## src/rtl/bnn_pkg.sv

```systemverilog
// Shared sizes and FSM state type for the binary neural network layer controller.
package bnn_pkg;

    localparam int unsigned N_IN   = 8;
    localparam int unsigned N_OUT  = 8;
    localparam int unsigned THR_W  = 4;
    localparam int unsigned NEUR_W = N_IN + THR_W;
    localparam int unsigned P_BITS = N_OUT * NEUR_W;
    localparam int unsigned CNT_W  = $clog2(P_BITS);
    localparam int unsigned IDX_W  = $clog2(N_OUT);
    localparam int unsigned PC_W   = $clog2(N_IN + 1);

    typedef enum logic [2:0] {
        StUncfg,
        StLoad,
        StReady,
        StHalf,
        StRun
    } state_t;

endpackage

```

## src/rtl/bnn_neuron.sv

```systemverilog
// One binary neuron: XNOR of input and weights, popcount, unsigned compare with threshold.
module bnn_neuron
    import bnn_pkg::*;
(
    input  logic [N_IN-1:0]  x,
    input  logic [N_IN-1:0]  w,
    input  logic [THR_W-1:0] thr,
    output logic             fire
);

    logic [N_IN-1:0] match;
    logic [PC_W-1:0] pc;

    assign match = ~(x ^ w);

    always_comb begin
        pc = '0;
        for (int i = 0; i < int'(N_IN); i++) begin
            pc = pc + PC_W'(match[i]);
        end
    end

    // Both sides zero-extended so a threshold above N_IN can never fire.
    assign fire = (32'(pc) >= 32'(thr));

endmodule

```

## src/rtl/bnn_ctrl.sv

```systemverilog
// Parameter shift-in, nibble assembly and one-neuron-per-cycle evaluation sequencer.
module bnn_ctrl
    import bnn_pkg::*;
(
    input  logic             clk,
    input  logic             rst_n,
    input  logic             cfg_start,
    input  logic             cfg_valid,
    input  logic             cfg_bit,
    output logic             cfg_ready,
    output logic             cfg_done,
    input  logic             x_valid,
    input  logic             x_hi,
    input  logic [3:0]       x_nib,
    output logic             busy,
    output logic [N_OUT-1:0] y,
    output logic             y_valid
);

    localparam logic [CNT_W-1:0] CNT_LAST = CNT_W'(P_BITS - 1);
    localparam logic [IDX_W-1:0] IDX_LAST = IDX_W'(N_OUT - 1);

    state_t             state_q;
    logic [P_BITS-1:0]  param_q;
    logic [CNT_W-1:0]   cnt_q;
    logic [3:0]         lo_q;
    logic [N_IN-1:0]    x_q;
    logic [IDX_W-1:0]   idx_q;
    logic [N_OUT-1:0]   work_q;
    logic [N_OUT-1:0]   y_q;
    logic               y_valid_q;
    logic               cfg_done_q;

    logic [NEUR_W-1:0]  neur_sel;
    logic               fire;
    logic [N_OUT-1:0]   work_nxt;

    // Index mux feeding the single shared neuron.
    always_comb begin
        neur_sel = param_q[int'(idx_q) * int'(NEUR_W) +: NEUR_W];
    end

    bnn_neuron u_neuron (
        .x    (x_q),
        .w    (neur_sel[NEUR_W-1:THR_W]),
        .thr  (neur_sel[THR_W-1:0]),
        .fire (fire)
    );

    always_comb begin
        work_nxt        = work_q;
        work_nxt[idx_q] = fire;
    end

    always_ff @(posedge clk or negedge rst_n) begin
        if (!rst_n) begin
            state_q    <= StUncfg;
            param_q    <= '0;
            cnt_q      <= '0;
            lo_q       <= '0;
            x_q        <= '0;
            idx_q      <= '0;
            work_q     <= '0;
            y_q        <= '0;
            y_valid_q  <= 1'b0;
            cfg_done_q <= 1'b0;
        end else begin
            y_valid_q <= 1'b0;
            if (cfg_start) begin
                // Start wins over everything, including a same-cycle cfg_valid bit.
                state_q    <= StLoad;
                cnt_q      <= '0;
                cfg_done_q <= 1'b0;
            end else begin
                unique case (state_q)
                    StUncfg: ;
                    StLoad: begin
                        if (cfg_valid) begin
                            param_q <= {param_q[P_BITS-2:0], cfg_bit};
                            cnt_q   <= cnt_q + 1'b1;
                            if (cnt_q == CNT_LAST) begin
                                state_q    <= StReady;
                                cfg_done_q <= 1'b1;
                            end
                        end
                    end
                    StReady: begin
                        if (x_valid && !x_hi) begin
                            lo_q    <= x_nib;
                            state_q <= StHalf;
                        end
                    end
                    StHalf: begin
                        if (x_valid) begin
                            if (x_hi) begin
                                x_q     <= {x_nib, lo_q};
                                idx_q   <= '0;
                                state_q <= StRun;
                            end else begin
                                lo_q <= x_nib;
                            end
                        end
                    end
                    StRun: begin
                        work_q <= work_nxt;
                        idx_q  <= idx_q + 1'b1;
                        if (idx_q == IDX_LAST) begin
                            y_q       <= work_nxt;
                            y_valid_q <= 1'b1;
                            state_q   <= StReady;
                        end
                    end
                    default: state_q <= StUncfg;
                endcase
            end
        end
    end

    assign cfg_ready = (state_q == StLoad);
    assign busy      = (state_q == StRun);
    assign cfg_done  = cfg_done_q;
    assign y         = y_q;
    assign y_valid   = y_valid_q;

endmodule

```

## config.mk

```make
export PLATFORM = ihp-sg13g2
export DESIGN_NAME = bnn_ctrl
export DESIGN_NICKNAME = d
export VERILOG_FILES = /design/src/rtl/bnn_pkg.sv /design/src/rtl/bnn_neuron.sv /design/src/rtl/bnn_ctrl.sv
export SDC_FILE = /design/constraint.sdc
export NUM_CORES = 1
export LEC_CHECK = 0
export ABC_AREA = 1
export BUFFER_PORTS_ARGS = -buffer_cell sg13g2_buf_2
export CAP_MARGIN = 20
export CORE_MARGIN = 25
export CORE_UTILIZATION = 24
export CTS_BUF_LIST = sg13g2_buf_2
export DETAILED_ROUTE_END_ITERATION = 12
export PLACE_DENSITY_LB_ADDON = 0.12
export SYNTH_ARGS = -nofsm -noshare
export SYNTH_HDL_FRONTEND = slang
export SYNTH_HIERARCHICAL = 1
export SYNTH_SLANG_ARGS = --single-unit
```

## constraint.sdc

```tcl
create_clock -name clk -period 4.1 [get_ports clk]
set_input_delay 0.82 -clock clk [delete_from_list [all_inputs] [get_ports clk]]
set_output_delay 0.82 -clock clk [all_outputs]
set_load 0.005 [all_outputs]
```

## ihp-sg13g2_excerpts/config.mk

```make
# Some lines of ihp-sg13g2/config.mk
# A value set with ?= is a default, which the design's own settings replace.
export DONT_USE_CELLS += \
sg13g2_lgcp_1 \
sg13g2_sighold \
sg13g2_slgcp_1 \
sg13g2_dfrbp_2
export CORE_MARGIN ?= 17.5
export PLACE_DENSITY ?= 0.65
export MIN_ROUTING_LAYER    ?= Metal2
export MAX_ROUTING_LAYER    ?= Metal5
```

## ihp-sg13g2_excerpts/tech.lef

```lef
# Some lines of ihp-sg13g2/lef/sg13g2_tech.lef
LAYER Metal2
  TYPE ROUTING ;
  DIRECTION VERTICAL ;
  PITCH 0.48 ;
  WIDTH 0.20 ;
END Metal2
LAYER Metal3
  TYPE ROUTING ;
  DIRECTION HORIZONTAL ;
  PITCH 0.42 ;
  WIDTH 0.20 ;
END Metal3
LAYER Metal4
  TYPE ROUTING ;
  DIRECTION VERTICAL ;
  PITCH 0.48 ;
  WIDTH 0.20 ;
END Metal4
LAYER Metal5
  TYPE ROUTING ;
  DIRECTION HORIZONTAL ;
  PITCH 0.42 ;
  WIDTH 0.20 ;
END Metal5
# Some lines of ihp-sg13g2/lef/sg13g2_stdcell.lef
SITE CoreSite
  CLASS CORE ;
  SIZE 0.48 BY 3.78 ;
END CoreSite
```

## ihp-sg13g2_excerpts/setRC.tcl

```tcl
# Some lines of ihp-sg13g2/setRC.tcl
# Resistance in kohm and capacitance in pF, per um of wire. Final timing uses extracted values instead.
set_layer_rc -layer Metal2 -resistance 2.53519E-03 -capacitance 1.69121E-04
set_layer_rc -layer Metal3 -resistance 1.54329E-03 -capacitance 1.82832E-04
set_layer_rc -layer Metal4 -resistance 6.31424E-04 -capacitance 1.66454E-04
set_layer_rc -layer Metal5 -resistance 6.84051E-04 -capacitance 8.57431E-05
set_wire_rc -signal -resistance 2.07259E-03 -capacitance 1.73072E-04
set_wire_rc -clock -resistance 2.48603E-03 -capacitance 1.44812E-04
```

## ihp-sg13g2_excerpts/cells.lib

```liberty
/* An excerpt, not the whole library; the values are those that the flow read. It holds, for a
   selection of cell families, the type with the most instances after synthesis of the first run.
   Some cells of the worst setup path after synthesis of the first run are included. Some of that
   path's arcs have their delay table, in full. Further tables are examples, with their first few
   index points only. Other cells, attributes and tables are omitted. */
/* ihp-sg13g2/lib/sg13g2_stdcell_typ_1p20V_25C.lib */
library (sg13g2_stdcell_typ_1p20V_25C) {
  delay_model : table_lookup;
  capacitive_load_unit (1,pf);
  leakage_power_unit : "1pW";
  time_unit : "1ns";
  voltage_unit : "1V";
  nom_temperature : 25;
  nom_voltage : 1.2;
  operating_conditions (sg13g2_stdcell_typ_1p20V_25C) {
    process : 1;
    temperature : 25;
    voltage : 1.2;
  }
  lu_table_template (TIMING_DELAY_7x7ds1) {
    variable_1 : input_net_transition;
    variable_2 : total_output_net_capacitance;
  }
  power_lut_template (passive_POWER_7x1ds1) {
    variable_1 : input_transition_time;
  }
  cell (sg13g2_a21oi_1) {
    area : 9.072;
    pin (Y) {
      direction : "output";
      function : "!((A1*A2)+B1)";
      timing () {
        related_pin : "A2";
        timing_sense : negative_unate;
        timing_type : combinational;
        cell_rise (TIMING_DELAY_7x7ds1) {
          index_1 ("0.0186, 0.0966, 0.174, 0.3294, 0.6408, 1.263, 2.5074");
          index_2 ("0.001, 0.0234, 0.039, 0.0648, 0.108, 0.18, 0.3");
          values ( \
            "0.0549455, 0.186451, 0.276798, 0.42621, 0.675843, 1.09195, 1.7847", \
            "0.0831245, 0.219637, 0.310125, 0.459486, 0.709508, 1.12567, 1.81979", \
            "0.100136, 0.247476, 0.338835, 0.488364, 0.738427, 1.15533, 1.84734", \
            "0.12236, 0.296557, 0.393826, 0.546295, 0.796906, 1.21322, 1.90683", \
            "0.149599, 0.375366, 0.487611, 0.654506, 0.914106, 1.33362, 2.02739", \
            "0.180584, 0.486707, 0.627909, 0.826543, 1.11728, 1.56075, 2.26428", \
            "0.221985, 0.635455, 0.826465, 1.08257, 1.43728, 1.94731, 2.70578" \
          );
        }
      }
    }
    pin (A1) {
      direction : "input";
      capacitance : 0.00301392;
    }
    pin (A2) {
      direction : "input";
      capacitance : 0.00304949;
    }
    pin (B1) {
      direction : "input";
      capacitance : 0.00287829;
    }
  }
  cell (sg13g2_dfrbpq_1) {
    area : 48.9888;
    cell_leakage_power : 510.516;
    pin (Q) {
      direction : "output";
      function : "IQ";
    }
    pin (CLK) {
      direction : "input";
      capacitance : 0.00276968;
      internal_power () {
        rise_power (passive_POWER_7x1ds1) {
          index_1 ("0.0186, 0.0966, 0.174");
          values ( \
            "0.0110468, 0.0106605, 0.0106869" \
          );
        }
      }
    }
    pin (D) {
      direction : "input";
      capacitance : 0.00141962;
    }
    pin (RESET_B) {
      direction : "input";
      capacitance : 0.00508666;
    }
    ff (IQ,IQN) {
      clear : "RESET_B'";
      clocked_on : "CLK";
      next_state : "D";
    }
  }
  cell (sg13g2_inv_1) {
    area : 5.4432;
    cell_leakage_power : 63.0032;
    pin (Y) {
      direction : "output";
      function : "!(A)";
    }
    pin (A) {
      direction : "input";
      capacitance : 0.00286745;
    }
  }
  cell (sg13g2_nand2_1) {
    area : 7.2576;
    cell_leakage_power : 81.2456;
    pin (Y) {
      direction : "output";
      function : "!(A*B)";
      timing () {
        related_pin : "A";
        timing_sense : negative_unate;
        timing_type : combinational;
        cell_fall (TIMING_DELAY_7x7ds1) {
          index_1 ("0.0186, 0.0966, 0.174, 0.3294, 0.6408, 1.263, 2.5074");
          index_2 ("0.001, 0.0234, 0.039, 0.0648, 0.108, 0.18, 0.3");
          values ( \
            "0.0301493, 0.124142, 0.187883, 0.29313, 0.469409, 0.762919, 1.25192", \
            "0.0529312, 0.165599, 0.230177, 0.335584, 0.511926, 0.805905, 1.2946", \
            "0.0657727, 0.201198, 0.27019, 0.377409, 0.55381, 0.84744, 1.33675", \
            "0.083334, 0.257155, 0.338092, 0.455491, 0.636576, 0.930417, 1.41947", \
            "0.108238, 0.339725, 0.442995, 0.58445, 0.789091, 1.09727, 1.58804", \
            "0.142924, 0.458353, 0.594399, 0.778627, 1.03151, 1.38982, 1.91688", \
            "0.191579, 0.617376, 0.80621, 1.05328, 1.38733, 1.84044, 2.47157" \
          );
        }
      }
    }
    pin (A) {
      direction : "input";
      capacitance : 0.00288593;
    }
    pin (B) {
      direction : "input";
      capacitance : 0.00297812;
    }
  }
  cell (sg13g2_nor2_2) {
    area : 10.8864;
    pin (Y) {
      direction : "output";
      function : "!(A+B)";
      timing () {
        related_pin : "B";
        timing_sense : negative_unate;
        timing_type : combinational;
        cell_rise (TIMING_DELAY_7x7ds1) {
          index_1 ("0.0186, 0.0966, 0.174, 0.3294, 0.6408, 1.263, 2.5074");
          index_2 ("0.001, 0.0234, 0.039, 0.0648, 0.108, 0.18, 0.3");
          values ( \
            "0.0310609, 0.0993172, 0.144975, 0.219761, 0.344584, 0.552478, 0.899323", \
            "0.0515849, 0.133242, 0.179925, 0.255235, 0.380412, 0.588677, 0.935714", \
            "0.062146, 0.161613, 0.212425, 0.289809, 0.415365, 0.623506, 0.970105", \
            "0.0767924, 0.204997, 0.266687, 0.354271, 0.486423, 0.696637, 1.04305", \
            "0.0960221, 0.26652, 0.346924, 0.456857, 0.612191, 0.839146, 1.19266", \
            "0.121341, 0.34647, 0.454533, 0.599503, 0.797765, 1.07213, 1.46405", \
            "0.153764, 0.45101, 0.594452, 0.790402, 1.05603, 1.41106, 1.90204" \
          );
        }
      }
    }
    pin (A) {
      direction : "input";
      capacitance : 0.00580332;
    }
    pin (B) {
      direction : "input";
      capacitance : 0.00560432;
    }
  }
}
```

### Word level (Yosys, flattened, before mapping)

Cells that the tools add are included.

| operators by class | value |
|---|---|
| add/sub/neg operators | 9 |
| $mul | 1 |
| magnitude comparators | 3 |
| equal/unequal tests | 17 |
| shifts and indexed selects | 1 |
| mux-type cells | 28 |
| bitwise operators | 3 |
| reduce and logical (&&, ||, !) cells | 18 |

Operators by type and width:

| operator | count |
|---|---|
| $shiftx A96 B8 Y12 | 1 |
| $mux W3 | 9 |
| $add A4 B1 Y4 | 6 |
| $mux W7 | 3 |
| $pmux W3 S5 | 1 |
| $mux W4 | 3 |
| $ne A3 B3 Y1 const B | 4 |
| $ne A2 B2 Y1 const B | 5 |
| $reduce_bool A2 Y1 | 5 |
| $reduce_and A3 Y1 | 3 |
| $bwmux W8 | 1 |
| $mux W1 | 8 |
| $not A8 Y8 | 1 |
| $pmux W4 S2 | 1 |
| $reduce_and A4 Y1 | 2 |
| $xor A8 B8 Y8 | 1 |
| $add A7 B1 Y7 const B | 1 |
| $eq A7 B7 Y1 const B | 1 |
| $reduce_and A7 Y1 | 1 |
| $eq A3 B2 Y1 const B | 2 |
| $eq A3 B3 Y1 const B | 2 |
| $ne A3 B2 Y1 const B | 2 |
| $pmux W3 S2 | 1 |
| $mul A3 B2 Y5 const B | 1 |
| other kinds (13) | 15 |

| storage, ports and cells | value |
|---|---|
| flip-flop bits (word level) | 139 |
| output and inout port bits | 12 |
| word-level logic and storage cells | 90 |

### Logic depth before layout (Yosys ltp)

Gate-level depths: netlist of the first run.

| depth | value |
|---|---|
| depth after elaboration | 13 |
| gate-level depth with buffers | 28 |
| gate-level depth less buffers | 26 |

### Hierarchy

The synthesis of the first run kept the hierarchy.

Modules (own cells, without submodules):

| module | instances | cells each | area each (µm²) | seq. area each (µm²) |
|---|---|---|---|---|
| bnn_ctrl | 1 | 636 | 11587.0 | 6760.5 |
| bnn_neuron | 1 | 79 | 727.6 | 0.0 |

### Least setup slack after synthesis of the first run

OpenSTA, ideal clock, no wires.

| path | value |
|---|---|
| path type | register to register |
| start point | register idx_q[0] |
| end point | register work_q[1] |
| data arrival time | 2.311 ns |
| data required time | 3.981 ns |
| path slack | 1.670 ns |
| cell stages (with the launch flop) | 26 |
| path buffers | 2 |
| cells stage by stage | dfrbpq_1 > buf_8 > inv_1 > nor2_1 > nand2_1 > inv_1 > buf_2 > a22oi_1 > nand4_1 > xnor2_1 > nand2_2 > nand3_1 > nand3_1 > inv_1 > a21oi_1 > nor2_2 > nor2_1 > xnor2_1 > xnor2_1 > a21oi_1 > nor2_2 > nand2_1 > a21oi_1 > inv_1 > o21ai_1 > mux2_1 |

| on the way | value |
|---|---|
| word-level cells in the longest chain between the ends | 13 |

Ends and longest elaborated chain:

| element | RTL line | RTL |
|---|---|---|
| start: declaration | bnn_ctrl.sv:28 | `logic [IDX_W-1:0] idx_q;` |
| start signal: assignment | bnn_ctrl.sv:106 | `idx_q <= idx_q + 1'b1;` |
| $mul A3 B2 Y5 | bnn_ctrl.sv:40 | `neur_sel = param_q[int'(idx_q) * int'(NEUR_W) +: NEUR_W];` |
| $shiftx A96 B8 Y12 | bnn_ctrl.sv:40 |  |
| via neur_sel[4] | bnn_ctrl.sv:34 | `logic [NEUR_W-1:0] neur_sel;` |
| $xor A8 B8 Y8 | bnn_neuron.sv:14 | `assign match = ~(x ^ w);` |
| $not A8 Y8 | bnn_neuron.sv:14 |  |
| $add A1 B1 Y2 | bnn_neuron.sv:19 | `pc = pc + PC_W'(match[i]);` |
| $add A4 B1 Y4 (6 in a row) | bnn_neuron.sv:19 |  |
| $ge A4 B4 Y1 | bnn_neuron.sv:24 | `assign fire = (32'(pc) >= 32'(thr));` |
| via fire | bnn_ctrl.sv:35 | `logic fire;` |
| $bwmux W8 | bnn_ctrl.sv:52 | `work_nxt[idx_q] = fire;` |
| end signal: assignment | bnn_ctrl.sv:105 | `work_q <= work_nxt;` |
| end: declaration | bnn_ctrl.sv:29 | `logic [N_OUT-1:0] work_q;` |

The timed path passes the listed nets, and every way through them passes these cells.
A chain may end at the register's enable or synchronous reset.

### Worst setup path after layout of the first run

| path | value |
|---|---|
| start point | register idx_q[0] |
| end point | register y_q[0] (netlist: y[0]) |

| on the way | value |
|---|---|
| word-level cells in the longest chain between the ends | 13 |

Ends and longest elaborated chain:

| element | RTL line | RTL |
|---|---|---|
| $mul A3 B2 Y5 | bnn_ctrl.sv:40 |  |
| $shiftx A96 B8 Y12 | bnn_ctrl.sv:40 |  |
| via neur_sel[5] | bnn_ctrl.sv:34 |  |
| $xor A8 B8 Y8 | bnn_neuron.sv:14 |  |
| $not A8 Y8 | bnn_neuron.sv:14 |  |
| $add A1 B1 Y2 | bnn_neuron.sv:19 |  |
| $add A4 B1 Y4 (6 in a row) | bnn_neuron.sv:19 |  |
| $ge A4 B4 Y1 | bnn_neuron.sv:24 |  |
| via fire | bnn_ctrl.sv:35 |  |
| $bwmux W8 | bnn_ctrl.sv:52 |  |
| end signal: assignment | bnn_ctrl.sv:108 | `y_q <= work_nxt;` |
| end: declaration | bnn_ctrl.sv:30 | `logic [N_OUT-1:0] y_q;` |

The timed path passes the listed nets, and every way through them passes these cells.

### Use of the excerpt's cells after synthesis of the first run

Cells by type:

| library cell | count | area of all instances (µm²) |
|---|---|---|
| dfrbpq_1 | 138 | 6760.5 |
| inv_1 | 90 | 489.9 |
| nand2_1 | 83 | 602.4 |
| a21oi_1 | 50 | 453.6 |
| nor2_2 | 8 | 87.1 |
| other types (24) | 346 | 3921.1 |
| total | 715 | 12314.6 |

### Worst setup path after synthesis of the first run, arc by arc

OpenSTA, ideal clock, no wires.

| start of the path | value |
|---|---|
| path type | register to register |
| clock arrival at the launching flip-flop | 0.0000 ns |

Arc by arc:

| library cell | pins | edges | slew at the input (ns) | fanout | load (pF) | cell delay (ns) | arrival at the output (ns) |
|---|---|---|---|---|---|---|---|
| dfrbpq_1 | CLK -> Q | rise -> fall | 0.0000 | 1 | 0.0084 | 0.1635 | 0.1635 |
| buf_8 | A -> X | fall -> fall | 0.0358 | 6 | 0.0232 | 0.0791 | 0.2425 |
| inv_1 | A -> Y | fall -> rise | 0.0248 | 4 | 0.0153 | 0.0644 | 0.3070 |
| nor2_1 | B -> Y | rise -> fall | 0.0700 | 2 | 0.0057 | 0.0502 | 0.3572 |
| nand2_1 | A -> Y | fall -> rise | 0.0348 | 4 | 0.0124 | 0.0619 | 0.4191 |
| inv_1 | A -> Y | rise -> fall | 0.0662 | 2 | 0.0055 | 0.0457 | 0.4648 |
| buf_2 | A -> X | fall -> fall | 0.0323 | 10 | 0.0295 | 0.1059 | 0.5707 |
| a22oi_1 | B2 -> Y | fall -> rise | 0.0572 | 1 | 0.0029 | 0.0742 | 0.6449 |
| nand4_1 | A -> Y | rise -> fall | 0.0673 | 2 | 0.0101 | 0.1482 | 0.7931 |
| xnor2_1 | B -> Y | fall -> fall | 0.1503 | 2 | 0.0084 | 0.1494 | 0.9425 |
| nand2_2 | A -> Y | fall -> rise | 0.0729 | 3 | 0.0093 | 0.0484 | 0.9910 |
| nand3_1 | B -> Y | rise -> fall | 0.0424 | 3 | 0.0085 | 0.1076 | 1.0986 |
| [... 2 more ...] | - | - | - | - | - | - | - |
| a21oi_1 | B1 -> Y | fall -> rise | 0.0241 | 2 | 0.0087 | 0.0922 | 1.3058 |
| nor2_2 | B -> Y | rise -> fall | 0.1024 | 4 | 0.0117 | 0.0631 | 1.3689 |
| nor2_1 | A -> Y | fall -> rise | 0.0415 | 2 | 0.0088 | 0.0950 | 1.4639 |
| xnor2_1 | A -> Y | rise -> rise | 0.0914 | 2 | 0.0080 | 0.1235 | 1.5874 |
| xnor2_1 | B -> Y | rise -> rise | 0.1017 | 1 | 0.0030 | 0.1077 | 1.6951 |
| a21oi_1 | B1 -> Y | rise -> fall | 0.0682 | 1 | 0.0055 | 0.0496 | 1.7446 |
| nor2_2 | B -> Y | fall -> rise | 0.0557 | 1 | 0.0029 | 0.0472 | 1.7919 |
| nand2_1 | A -> Y | rise -> fall | 0.0375 | 1 | 0.0030 | 0.0445 | 1.8364 |
| a21oi_1 | A2 -> Y | fall -> rise | 0.0333 | 5 | 0.0153 | 0.1448 | 1.9812 |
| inv_1 | A -> Y | rise -> fall | 0.1524 | 4 | 0.0131 | 0.0988 | 2.0800 |
| o21ai_1 | A1 -> Y | fall -> rise | 0.0710 | 2 | 0.0058 | 0.1205 | 2.2005 |
| mux2_1 | A1 -> X | rise -> rise | 0.1059 | 1 | 0.0014 | 0.1109 | 2.3114 |

| at the end point | value |
|---|---|
| data arrival time | 2.3114 ns |
| data required time | 3.9812 ns |
| path slack | 1.6698 ns |

==> metrics.cfg, run 1 <==
[timing]
rsz0062_at_grt = false
finalSetupViolations = 0
hold_viol = 0
fin_crit_ns = 3.24
slew_headroom_pct = 81.3
finalWorstSetupSlack_ns = 0.858
whs_ns = 0.290
clock.fmax_mhz = 308
fin_tns_setup_ns = 0
drv_slew = 0
tightest_slew_ns = 0.469
min_period_over_period_pct = 79.1
drv_fanout = 1
skew_ns = 0.0232

[worst_setup_path]
crit_family = simple AND/OR/NAND/NOR gates
cpMaxStageDelayCell = dfrbpq_1
reg2reg_depth = 23
criticalPathCategory = flip-flop to flip-flop
cp_cell_sequence = inv_1 -> nor2_1 -> nand2_1 -> inv_1 -> buf_1 -> a22oi_1 -> nand4_1 -> xnor2_1 -> nand2_2 -> nand3_1 -> nand3_1 -> a21oi_1 -> nor2_2 -> nor2_1 -> xnor2_1 -> xnor2_1 -> a21oi_1 -> nor2_2 -> nand2_1 -> a21oi_1 -> inv_1 -> o21ai_1 -> mux2_1
crit_arrival_ns = 3.54
crit_path_end_kind = flip-flop
r2r_end = y[0]$_DFFE_PN0P_
start_kind = flip-flop
r2r-start = idx_q[0]$_DFFE_PN0P_
regToRegSetupSlack_ns = 0.86
required_ns = 4.40
max_stage_delay_ns = 0.26
crit_fanout = 8
critPathBufInv = 4

[placed_design]
gp_congestion = 0.461
io_buffer_count = 22
pre_cts_slack_ns = 0.855
hpwl_mm = 19.8

[clock_network]
clock_sinks = 138
cts_setup_buffers = 0
cts_made_buffers = 49
ctsLongestPathBuffers = 3
htree_num_levels = 5
cts_resized = 0
clk_latency_ns = 0.44
hold_buffers = 0
cts.clk_slew.worst_paths_ns = 0.06
cts_tree = done
clock-root-buffer = buf_2

[status]
violations = max-fanout violations
status = finished with violations

[logic_synthesis]
synthMuxAreaShare_pct = 3.09
ys_ff_latch = 138
synth_compound_area_share_pct = 13.5
synthCells = 715
syn-cell-area_mm2 = 0.0123
yosysUniqueCellTypes = 29
synth_area_per_cell_um2 = 17.2
ys_warn_count = 4
syn_nets = 726
synth_xor_xnor_area_share_pct = 1.41
yosysSeqAreaShare_pct = 54.9
yosys.area_share.simple_pct = 16.8
synth_comb_area_leader = simple AND/OR/NAND/NOR gates

[floorplanning]
core_area_mm2 = 0.0504
taps = 0
initial_core_util_pct = 24.4
io_pins = 23
rows = 59
chipHeight_um = 277
die_w_um = 277
dieArea_mm2 = 0.0765

[finish]
syn_to_final_growth_pct = 4.02
n_fill_cell = 3525
drive_gt1_share_pct = 14.8
nets = 834
antenna_cells = 0

[flow_run]
maxCapViolations = 0

[global_route]
grt_pass1_wl_mm = 39.6
grt_remaining_overflow = 0
grt_pass1_vias = 5645
gr-usage-all-layers_pct = 4.54
grt_max_degree = 17
antenna_found_initial = 0

[min_path]
hold_end = cnt_q[6]$_DFFE_PN0P_
hold_path_depth = 1
hp-class = flip-flop to flip-flop
hold_start = cnt_q[6]$_DFFE_PN0P_

[route]
wirelength_mm = 25.8
first_iter_violations = 206
avgRoutedWirePerCell_um = 31.1
first_pass_iters = 4
num_vias = 5294
viasPerCell = 6.37
drtAntennaViolNets = 0
post-route-drc-count = 0

[metrics by stage]
stage	cells	utilization [%]	cell area, µm²
CTS	831	25.4	12800
global placement	772	24.4	12300
floorplan	715	-	12300
finish	831	25.4	12800
detailed placement	772	24.4	12300
global route	831	25.4	12800
[cell usage after synthesis]
cell | instances | area share, %
nor2_1 | 56 | 3.3
nor2_2 | 8 | 0.71
xor2_1 | 3 | 0.35
nor4_1 | 2 | 0.18
buf_4 | 1 | 0.12
nor2b_1 | 2 | 0.15
inv_2 | 5 | 0.29
mux2_1 | 21 | 3.1
buf_8 | 20 | 3.8
buf_1 | 4 | 0.24
nor3_2 | 6 | 0.80
a22oi_1 | 42 | 3.7
inv_1 | 90 | 4.0
a221oi_1 | 4 | 0.47
inv_4 | 2 | 0.18
nand2_2 | 27 | 2.4
nand2_1 | 83 | 4.9
nor3_1 | 2 | 0.15
and2_1 | 1 | 0.074
xnor2_1 | 9 | 1.1
a21oi_1 | 50 | 3.7
o21ai_1 | 74 | 5.5
dfrbpq_1 | 138 | 55
buf_16 | 3 | 1.1
a21oi_2 | 2 | 0.24
nand4_1 | 14 | 1.2
buf_2 | 7 | 0.52
nand3_1 | 37 | 2.7
nand3b_1 | 2 | 0.21
[worst max path at each step]
stage	endpoint	cells past startpoint	from	slack [ns]
floorplan	work_q[1]$_DFFE_PN0P_	25	idx_q[0]$_DFFE_PN0P_	1.67
global placement	y[0]$_DFFE_PN0P_	20	idx_q[1]$_DFFE_PN0P_	1.08
detailed placement	y[0]$_DFFE_PN0P_	25	idx_q[0]$_DFFE_PN0P_	0.86
CTS	y[0]$_DFFE_PN0P_	25	idx_q[0]$_DFFE_PN0P_	0.82
global route	y[0]$_DFFE_PN0P_	24	idx_q[0]$_DFFE_PN0P_	0.43
finish	y[0]$_DFFE_PN0P_	23	idx_q[0]$_DFFE_PN0P_	0.86
[registers in the layout (all words and copies together), names as in the netlist]
name,flops
cfg_done,1
cnt_q,7
idx_q,3
lo_q,4
param_q,96
state_q,3
work_q,7
x_q,8
y,8
y_valid,1
[layer usage]
metal   global-route usage, %  wire (µm)  part of all wire, %
Metal2                   10.6      13500                   52
Metal3                   7.78      12100                   47
Metal4                      0        138                 0.53
Metal5                      0         13                0.050
[worst register-to-register path: stages (launching register included)]
cell	delay [ns]
dfrbpq_1	0.26
inv_1	0.12
nor2_1	0.11
nand2_1	0.16
inv_1	0.14
buf_1	0.24
a22oi_1	0.11
nand4_1	0.12
xnor2_1	0.15
nand2_2	0.10
nand3_1	0.07
nand3_1	0.16
a21oi_1	0.14
nor2_2	0.08
nor2_1	0.12
xnor2_1	0.14
xnor2_1	0.12
a21oi_1	0.06
nor2_2	0.06
nand2_1	0.06
a21oi_1	0.19
inv_1	0.15
o21ai_1	0.15
mux2_1	0.13
[cell type report]
| cell class | instances | area (µm²) | area share (%) |
|---|---|---|---|
| clock buffers | 49 | 445 | 3.47 |
| clock inverters | 10 | 54.4 | 0.425 |
| inverters | 97 | 548 | 4.28 |
| multi-input cells | 445 | 4290 | 33.5 |
| flip-flops and latches | 138 | 6760 | 52.8 |
| repair buffers | 92 | 711 | 5.55 |
[cell usage in the layout, fill, tap and decap left out, types with 5 or more instances in the layout]
| cell type | instances |
|---|---|
| a22oi_1 | 42 |
| inv_1 | 100 |
| xnor2_1 | 9 |
| nor2_2 | 8 |
| buf_2 | 73 |
| nor2_1 | 56 |
| a21oi_1 | 50 |
| mux2_1 | 21 |
| buf_1 | 68 |
| nand2_1 | 83 |
| nand4_1 | 14 |
| nand2_2 | 27 |
| o21ai_1 | 74 |
| nand3_1 | 37 |
| nor3_2 | 6 |
| inv_2 | 5 |
| dfrbpq_1 | 138 |
[kinds of logic after synthesis]
group | Yosys count
flip-flops | 138
multiplexers | 21
AND/OR/NAND/NOR | 240
XOR/XNOR | 12
AO/OA/AOI/OAI | 172
buffers and inverters | 132
Power of run 1 is not shown: default switching activity piles up to over one toggle a cycle in this logic, so the estimate is an artifact.
==> run 2, diff against run 1 <==
--- a/config.mk
+++ b/config.mk
@@ -5,7 +5,7 @@
 export SDC_FILE = /design/constraint.sdc
 export NUM_CORES = 1
 export LEC_CHECK = 0
-export ABC_AREA = 1
+export ABC_AREA = 0
 export BUFFER_PORTS_ARGS = -buffer_cell sg13g2_buf_2
 export CAP_MARGIN = 20
 export CORE_MARGIN = 25
==> constraint.sdc (replaced) <==
create_clock -name clk -period 3 [get_ports clk]
set_input_delay 0.6 -clock clk [delete_from_list [all_inputs] [get_ports clk]]
set_output_delay 0.6 -clock clk [all_outputs]
set_load 0.005 [all_outputs]
==> run 2 against run 1 <==
The flow still finishes with violations (max-fanout violations); die area rose by 1.8%; synthesized area increased by 2.3%; setup slack lost 0.65 ns; critical endpoint is now work_q[6]$_DFFE_PN0P_; final area is 3.9% higher.
==> metrics.cfg, run 2 <==
[global_route]
grt_remaining_overflow = 0  ; unchanged
grt_max_degree = 17  ; unchanged
gr-usage-all-layers_pct = 4.31  ; was 4.54%
grt_pass1_vias = 5104  ; was 5645
grt_pass1_wl_mm = 37.6  ; was 39.6 mm
antenna_found_initial = 1  ; was 0

[timing]
tightest_slew_ns = 0.412  ; was 0.469 ns
drv_slew = 0  ; unchanged
whs_ns = 0.300  ; was 0.290 ns
clock.fmax_mhz = 358  ; was 308 MHz
drv_fanout = 1  ; unchanged
finalSetupViolations = 0  ; unchanged
min_period_over_period_pct = 93.2  ; was 79.1%
skew_ns = 0.0211  ; was 0.0232 ns
hold_viol = 0  ; unchanged
fin_crit_ns = 2.80  ; was 3.24 ns
slew_headroom_pct = 83.6  ; was 81.3%

[logic_synthesis]
ys_warn_count = 4  ; unchanged
syn-cell-area_mm2 = 0.0126  ; was 0.0123 mm²
ys.flop_type = dfrbpq_1  ; unchanged
yosysSeqAreaShare_pct = 53.7  ; was 54.9%
synth_area_per_cell_um2 = 22.6  ; was 17.2 µm²
syn_nets = 569  ; was 726
synth_common_cells = 138 x dfrbpq_1, 137 x mux2_1, 27 x o21ai_1, 25 x nor2_1, 24 x nand2_1  ; was 138 x dfrbpq_1, 90 x inv_1, 83 x nand2_1, 74 x o21ai_1, 56 x nor2_1
yosysMostFrequentCell = dfrbpq_1  ; unchanged
synth_top_area_share_pct = 53.7  ; was 54.9%
synthCells = 558  ; was 715
synth_top_area_cell = dfrbpq_1  ; unchanged
yosysUniqueCellTypes = 35  ; was 29
ys_ff_latch = 138  ; unchanged
ys_top_cells_by_area = dfrbpq_1 54%, mux2_1 20%, o21ai_1 1.9%  ; was dfrbpq_1 55%, o21ai_1 5.5%, nand2_1 4.9%

[min_path]
hold_start = cfg_done$_DFFE_PN0P_  ; was cnt_q[6]$_DFFE_PN0P_
hold_path_depth = 2  ; was 1
hp-class = flip-flop to flip-flop  ; unchanged
hold_end = cfg_done$_DFFE_PN0P_  ; was cnt_q[6]$_DFFE_PN0P_

[worst_setup_path]
crit_path_start = idx_q[2]$_DFFE_PN0P_  ; was idx_q[0]$_DFFE_PN0P_
crit_family = simple AND/OR/NAND/NOR gates  ; unchanged
criticalPathCategory = flip-flop to flip-flop  ; unchanged
crit_path_end_kind = flip-flop  ; unchanged
r2r-start = idx_q[2]$_DFFE_PN0P_  ; was idx_q[0]$_DFFE_PN0P_
required_ns = 3.31  ; was 4.40 ns
crit_arrival_ns = 3.11  ; was 3.54 ns
start_kind = flip-flop  ; unchanged
regToRegSetupSlack_ns = 0.20  ; was 0.86 ns
crit_fanout = 8  ; unchanged
max_stage_delay_ns = 0.28  ; was 0.26 ns
r2r_end = work_q[6]$_DFFE_PN0P_  ; was y[0]$_DFFE_PN0P_
reg2reg_depth = 17  ; was 23
cp_cell_sequence = buf_1 -> buf_4 -> mux2_1 -> a221oi_1 -> o21ai_1 -> xor2_1 -> buf_1 -> and2_1 -> a22oi_1 -> o21ai_1 -> or4_1 -> nor4_1 -> nor3_2 -> nand3b_1 -> a22oi_1 -> buf_8 -> mux2_1  ; was inv_1 -> nor2_1 -> nand2_1 -> inv_1 -> buf_1 -> a22oi_1 -> nand4_1 -> xnor2_1 -> nand2_2 -> nand3_1 -> nand3_1 -> a21oi_1 -> nor2_2 -> nor2_1 -> xnor2_1 -> xnor2_1 -> a21oi_1 -> nor2_2 -> nand2_1 -> a21oi_1 -> inv_1 -> o21ai_1 -> mux2_1
critPathBufInv = 4  ; unchanged
cpMaxStageDelayCell = dfrbpq_1  ; unchanged

[route]
first_pass_iters = 4  ; unchanged
avgRoutedWirePerCell_um = 35.7  ; was 31.1 µm
num_vias = 4563  ; was 5294
drtAntennaViolNets = 0  ; unchanged
viasPerCell = 6.65  ; was 6.37
wirelength_mm = 24.5  ; was 25.8 mm
first_iter_violations = 176  ; was 206
post-route-drc-count = 0  ; unchanged

[floorplanning]
io_pins = 23  ; unchanged
die_w_um = 279  ; was 277 µm
rows = 60  ; was 59
taps = 0  ; unchanged
core_area_mm2 = 0.0518  ; was 0.0504 mm²
chipHeight_um = 279  ; was 277 µm
initial_core_util_pct = 24.3  ; was 24.4%
dieArea_mm2 = 0.0779  ; was 0.0765 mm²

[power]
power.static_leakage_nw = 2460
total_power_mw = 4.75
peakVddDrop_mv = 8.05
powerDensity_mw_per_mm2 = 357

[clock_network]
clk_latency_ns = 0.44  ; about the same
cts.clk_slew.worst_paths_ns = 0.06  ; about the same
clock_sinks = 138  ; unchanged
cts_tree = done  ; unchanged
htree_num_levels = 5  ; unchanged
clock-root-buffer = buf_2  ; unchanged
ctsLongestPathBuffers = 3  ; unchanged
cts_made_buffers = 49  ; unchanged

[flow_run]
maxCapViolations = 0  ; unchanged

[finish]
largest_reg_flops = 96  ; unchanged
seqCellArea_mm2 = 0.00676  ; unchanged
nets = 689  ; was 834
antenna_cells = 0  ; unchanged
mostFrequentLayoutCells = 138 x dfrbpq_1, 137 x mux2_1, 77 x buf_2  ; was 138 x dfrbpq_1, 100 x inv_1, 83 x nand2_1
syn_to_final_growth_pct = 5.68  ; was 4.02%
n_fill_cell = 3506  ; was 3525
multi_input_area_mm2 = 0.00516  ; was 0.00429 mm²
top_register = param_q  ; unchanged
drive_gt1_share_pct = 14.4  ; was 14.8%
final_common_cell = dfrbpq_1  ; unchanged

[placed_design]
gp_congestion = 0.484  ; was 0.461
hpwl_mm = 18.9  ; was 19.8 mm
io_buffer_count = 22  ; unchanged

[status]
violations = max-fanout violations  ; unchanged
status = finished with violations  ; unchanged

## run 2: cell count changes in the layout (fill, tap and decap cells not counted), moves of 19 or more
cell	delta
nand2_2	-26
o21ai_1	-47
nor2_1	-31
a21oi_1	-40
nand2_1	-59
nand3_1	-19
a22oi_1	-23
inv_1	-83
mux2_1	+116
## run 2: repair_timing
action / 4_1_cts / 5_1_grt
pin swaps: 1 / 5
endpoints found under the setup margin: 4 / 8
gates resized for setup: 0 / 5
setup buffers: 1 / 7
hold buffers: 0 / 0
## run 2: per-stage QoR
step | util, % | setup slack [ns] | cell area (µm²) | instances | setup TNS (ns)
after global placement | 24.6 | 0.176 | 12700 | 619 | 0
after global routing | 25.7 | -0.00998 | 13300 | 686 | -0.00998
after floorplan | - | 0.577 | 12600 | 558 | 0
final | 25.7 | 0.204 | 13300 | 686 | 0
after detailed placement | 24.6 | 0.0260 | 12700 | 619 | 0
after CTS | 25.6 | 0.109 | 13200 | 679 | 0
## run 2: routing by layer
layer / global-route usage, % / vias to the layer above / wire length [µm] / part of all wire, %
Metal5: 0 / - / 14 / 0.057
Metal3: 7.51 / 56 / 11700 / 48
Metal2: 9.94 / 2141 / 12500 / 51
Metal1: - / 2364 / - / -
Metal4: 0.0111 / 2 / 225 / 0.92
## run 2: worst reg2reg max path, stage by stage, from the launching register on
cell and delay (ns):
dfrbpq_1 0.28, buf_1 0.14, buf_4 0.14, mux2_1 0.18, a221oi_1 0.17, o21ai_1 0.14
xor2_1 0.14, buf_1 0.15, and2_1 0.13, a22oi_1 0.09, o21ai_1 0.10, or4_1 0.26
nor4_1 0.26, nor3_2 0.10, nand3b_1 0.06, a22oi_1 0.10, buf_8 0.11, mux2_1 0.11
## run 2: logic make-up (layout without fill, tap and decap cells)
group / Yosys count / in the layout / share of synthesized area, %
AO/OA/AOI/OAI: 71 / 71 / 5.93
multiplexers: 149 / 149 / 22.5
XOR/XNOR: 27 / 27 / 3.11
AND/OR/NAND/NOR: 129 / 129 / 9.42
flip-flops: 138 / 138 / 53.7
buffers and inverters: 44 / 172 / 5.35
## run 2: layout make-up
type	count	area share, %
Clock inverter	10	0.409
Clock buffer	49	3.34
Multi-Input combinational cell	376	38.8
Sequential cell	138	50.8
Timing Repair Buffer	105	6.34
Inverter	8	0.341
## run 2: worst max path at each step
| stage | to | slack [ns] | cells past startpoint |
|---|---|---|---|
| after floorplan | work_q[1]$_DFFE_PN0P_ | 0.58 | 17 |
| after global placement | work_q[6]$_DFFE_PN0P_ | 0.18 | 13 |
| after detailed placement | work_q[6]$_DFFE_PN0P_ | 0.03 | 15 |
| after CTS | work_q[6]$_DFFE_PN0P_ | 0.11 | 16 |
| after global routing | work_q[6]$_DFFE_PN0P_ | -0.01 | 18 |
| final | work_q[6]$_DFFE_PN0P_ | 0.20 | 17 |
## run 2: power breakdown
part | total (mW) | internal (mW) | switching [mW]
logic | 1.27 | 0.595 | 0.672
clock network | 0.811 | 0.331 | 0.477
registers | 2.67 | 2.61 | 0.0606
No activity file was read; power rests on OpenSTA's default activity.
==> run 3, diff against run 2 <==
--- a/config.mk
+++ b/config.mk
@@ -13,6 +13,7 @@
 export CTS_BUF_LIST = sg13g2_buf_2
 export DETAILED_ROUTE_END_ITERATION = 12
 export PLACE_DENSITY_LB_ADDON = 0.12
+export REMOVE_ABC_BUFFERS = 1
 export SYNTH_ARGS = -nofsm -noshare
 export SYNTH_HDL_FRONTEND = slang
 export SYNTH_HIERARCHICAL = 1
==> run 3 against run 2 <==
Register-to-register slack improved by 0.02 ns; the run still ends with max-fanout violations unresolved; flip-flop and latch count did not move; power fell by 0.43%; largest power group unchanged; hold slack got worse by 0.0076 ns; sequential power barely moved; first-iteration DRC count rose by 22%; combinational power barely moved; critical path type unchanged; largest cell class unchanged.
==> metrics.cfg, run 3 (same netlist as run 2, synthesis figures left out) <==
[route]
avgRoutedWirePerCell_um = 36.4  ; was 35.7 µm
viasPerCell = 6.69  ; was 6.65
first_pass_iters = 4  ; unchanged
post-route-drc-count = 0  ; unchanged
num_vias = 4539  ; was 4563
first_iter_violations = 215  ; was 176
drtAntennaViolNets = 0  ; unchanged
wirelength_mm = 24.7  ; was 24.5 mm

[worst_setup_path]
critPathBufInv = 4  ; unchanged
cpMaxStageDelayCell = dfrbpq_1  ; unchanged
r2r-start = idx_q[2]$_DFFE_PN0P_  ; unchanged
crit_family = XOR/XNOR gates  ; was simple AND/OR/NAND/NOR gates
required_ns = 3.31  ; about the same
crit_fanout = 8  ; unchanged
crit_path_start = idx_q[2]$_DFFE_PN0P_  ; unchanged
crit_path_end_kind = flip-flop  ; unchanged
regToRegSetupSlack_ns = 0.22  ; was 0.20 ns
crit_arrival_ns = 3.09  ; was 3.11 ns
criticalPathCategory = flip-flop to flip-flop  ; unchanged
start_kind = flip-flop  ; unchanged
cp_cell_sequence = buf_2 -> buf_1 -> mux4_1 -> mux2_1 -> xnor2_1 -> xnor2_1 -> xnor2_1 -> xnor2_1 -> buf_1 -> nand2b_2 -> a22oi_1 -> nand4_1 -> nand4_1 -> a22oi_1 -> buf_8 -> mux2_1  ; was buf_1 -> buf_4 -> mux2_1 -> a221oi_1 -> o21ai_1 -> xor2_1 -> buf_1 -> and2_1 -> a22oi_1 -> o21ai_1 -> or4_1 -> nor4_1 -> nor3_2 -> nand3b_1 -> a22oi_1 -> buf_8 -> mux2_1
cp_common_cell = xnor2_1
max_stage_delay_ns = 0.29  ; was 0.28 ns

[clock_network]
cts_tree = done  ; unchanged
htree_num_levels = 5  ; unchanged
cts.clk_slew.worst_paths_ns = 0.06  ; about the same
cts_resized = 0  ; unchanged
ctsLongestPathBuffers = 3  ; unchanged
clock-root-buffer = buf_2  ; unchanged
clk_latency_ns = 0.43  ; was 0.44 ns
clock_sinks = 138  ; unchanged
cts_made_buffers = 49  ; unchanged

[power]
switching_power_mw = 1.20  ; was 1.21 mW
power.static_leakage_nw = 2470  ; was 2460 nW
sw_frac_of_total_pct = 25.5  ; about the same
powerDensity_mw_per_mm2 = 357  ; about the same
p_seq_share_pct = 56.4  ; was 56.2%
pwr-share-clk_pct = 17.0  ; was 17.1%
peakVddDrop_mv = 4.83  ; was 8.05 mV
pwr-share-comb_pct = 26.5  ; was 26.7%
power.internal_mw = 3.52  ; was 3.54 mW

[floorplanning]
taps = 0  ; unchanged
io_pins = 23  ; unchanged
rows = 60  ; unchanged
chipHeight_um = 279  ; unchanged
die_w_um = 279  ; unchanged
core_area_mm2 = 0.0518  ; unchanged
initial_core_util_pct = 24.3  ; unchanged
dieArea_mm2 = 0.0779  ; unchanged

[timing]
drv_slew = 0  ; unchanged
slew_headroom_pct = 80.6  ; was 83.6%
rsz0062_at_grt = false
drv_fanout = 1  ; unchanged
fin_crit_ns = 2.78  ; was 2.80 ns
skew_ns = 0.0210  ; was 0.0211 ns
fin_tns_setup_ns = 0  ; unchanged
hold_viol = 0  ; unchanged
clock.fmax_mhz = 360  ; was 358 MHz
tightest_slew_ns = 0.487  ; was 0.412 ns
finalSetupViolations = 0  ; unchanged
min_period_over_period_pct = 92.6  ; was 93.2%

[global_route]
gr-usage-metal2_pct = 10.0  ; was 9.94%
antenna_found_initial = 0  ; was 1
grt_max_degree = 17  ; unchanged
gr-usage-all-layers_pct = 4.33  ; was 4.31%
grt_use_metal4_pct = 0.0388  ; was 0.0111%
grt_remaining_overflow = 0  ; unchanged
grt_pass1_wl_mm = 37.5  ; was 37.6 mm
metal3_usage_pct = 7.48  ; was 7.51%
busiest_layer = Metal2  ; unchanged
grt_pass1_vias = 5082  ; was 5104

[min_path]
hp-class = flip-flop to flip-flop  ; unchanged
hold_start = cfg_done$_DFFE_PN0P_  ; unchanged

[finish]
largest_reg_flops = 96  ; unchanged
layoutNonFillerInstCount = 678  ; was 686
mostFrequentLayoutCells = 138 x dfrbpq_1, 137 x mux2_1, 76 x buf_2  ; was 138 x dfrbpq_1, 137 x mux2_1, 77 x buf_2
antenna_cells = 0  ; unchanged
final_common_cell = dfrbpq_1  ; unchanged
syn_to_final_growth_pct = 5.07  ; was 5.68%
nets = 681  ; was 689
drive_gt1_share_pct = 14.0  ; was 14.4%
post-route-util_pct = 25.5  ; was 25.7%
top_register = param_q  ; unchanged

[flow_run]
maxCapViolations = 0  ; unchanged

[status]
violations = max-fanout violations  ; unchanged
status = finished with violations  ; unchanged

[placed_design]
hpwl_mm = 18.6  ; was 18.9 mm
dp_cells = 613  ; was 619
io_buffer_count = 22  ; unchanged
gp_congestion = 0.473  ; was 0.484

==> run 3: tightest hold or removal path: cells and delay by family (launching register included) <==
family	cells	cell delay [ns]
AO/OA/AOI/OAI	1	0.05
flip-flops	1	0.19
AND/OR/NAND/NOR	1	0.03
==> run 3: final timing paths <==
path | end | cells past startpoint
worst max-delay path | work_q[5]$_DFFE_PN0P_ | 16
worst min-delay path | cfg_done$_DFFE_PN0P_ | 2
worst max register to register | work_q[5]$_DFFE_PN0P_ | 16
worst min register to register | cfg_done$_DFFE_PN0P_ | 2
max in group asynchronous | param_q[28]$_DFFE_PN0P_ | 4
min in group asynchronous | param_q[35]$_DFFE_PN0P_ | 1
==> run 3: cell type report <==
cell class              instances  area, µm²
clock buffers                  49        445
clock inverters                10       54.4
fillers                      3484      38600
inverters                       8       43.5
multi-input cells             376       5160
flip-flops and latches        138       6760
repair buffers                 97        769
==> run 3: power by group through the flow <==
stage	clock, mW	combinational [mW]	sequential, mW
final	0.804	1.26	2.67
after global routing	0.924	1.37	2.67
after CTS	0.830	1.11	2.67
after detailed placement	0	1.11	2.71
after global placement	0	1.08	2.71
after floorplan	0	0.882	2.69
==> run 3: routing by layer <==
layer | share of wire [%] | wire length [µm] | up-vias
Metal1 | - | - | 2358
Metal2 | 51 | 12500 | 2122
Metal3 | 48 | 11800 | 59
Metal4 | 1.3 | 321 | 0
Metal5 | 0 | 0 | -
==> run 3: through the flow <==
| step | worst slack [ns] | total power [mW] | cell area [µm²] | hold slack (ns) |
|---|---|---|---|---|
| after floorplan | 0.0643 | 3.57 | 12000 | 0.268 |
| after global placement | 0.185 | 3.79 | 12700 | 0.277 |
| after detailed placement | 0.0951 | 3.82 | 12700 | 0.274 |
| after CTS | 0.0676 | 4.61 | 13200 | 0.293 |
| after global routing | 0.0213 | 4.97 | 13200 | 0.267 |
| final | 0.221 | 4.73 | 13200 | 0.292 |
==> run 3: timing repair <==
item | 4_1_cts | 5_1_grt
setup buffers | 0 | 6
hold buffers | 0 | 0
endpoints found under the setup margin | 0 | 8
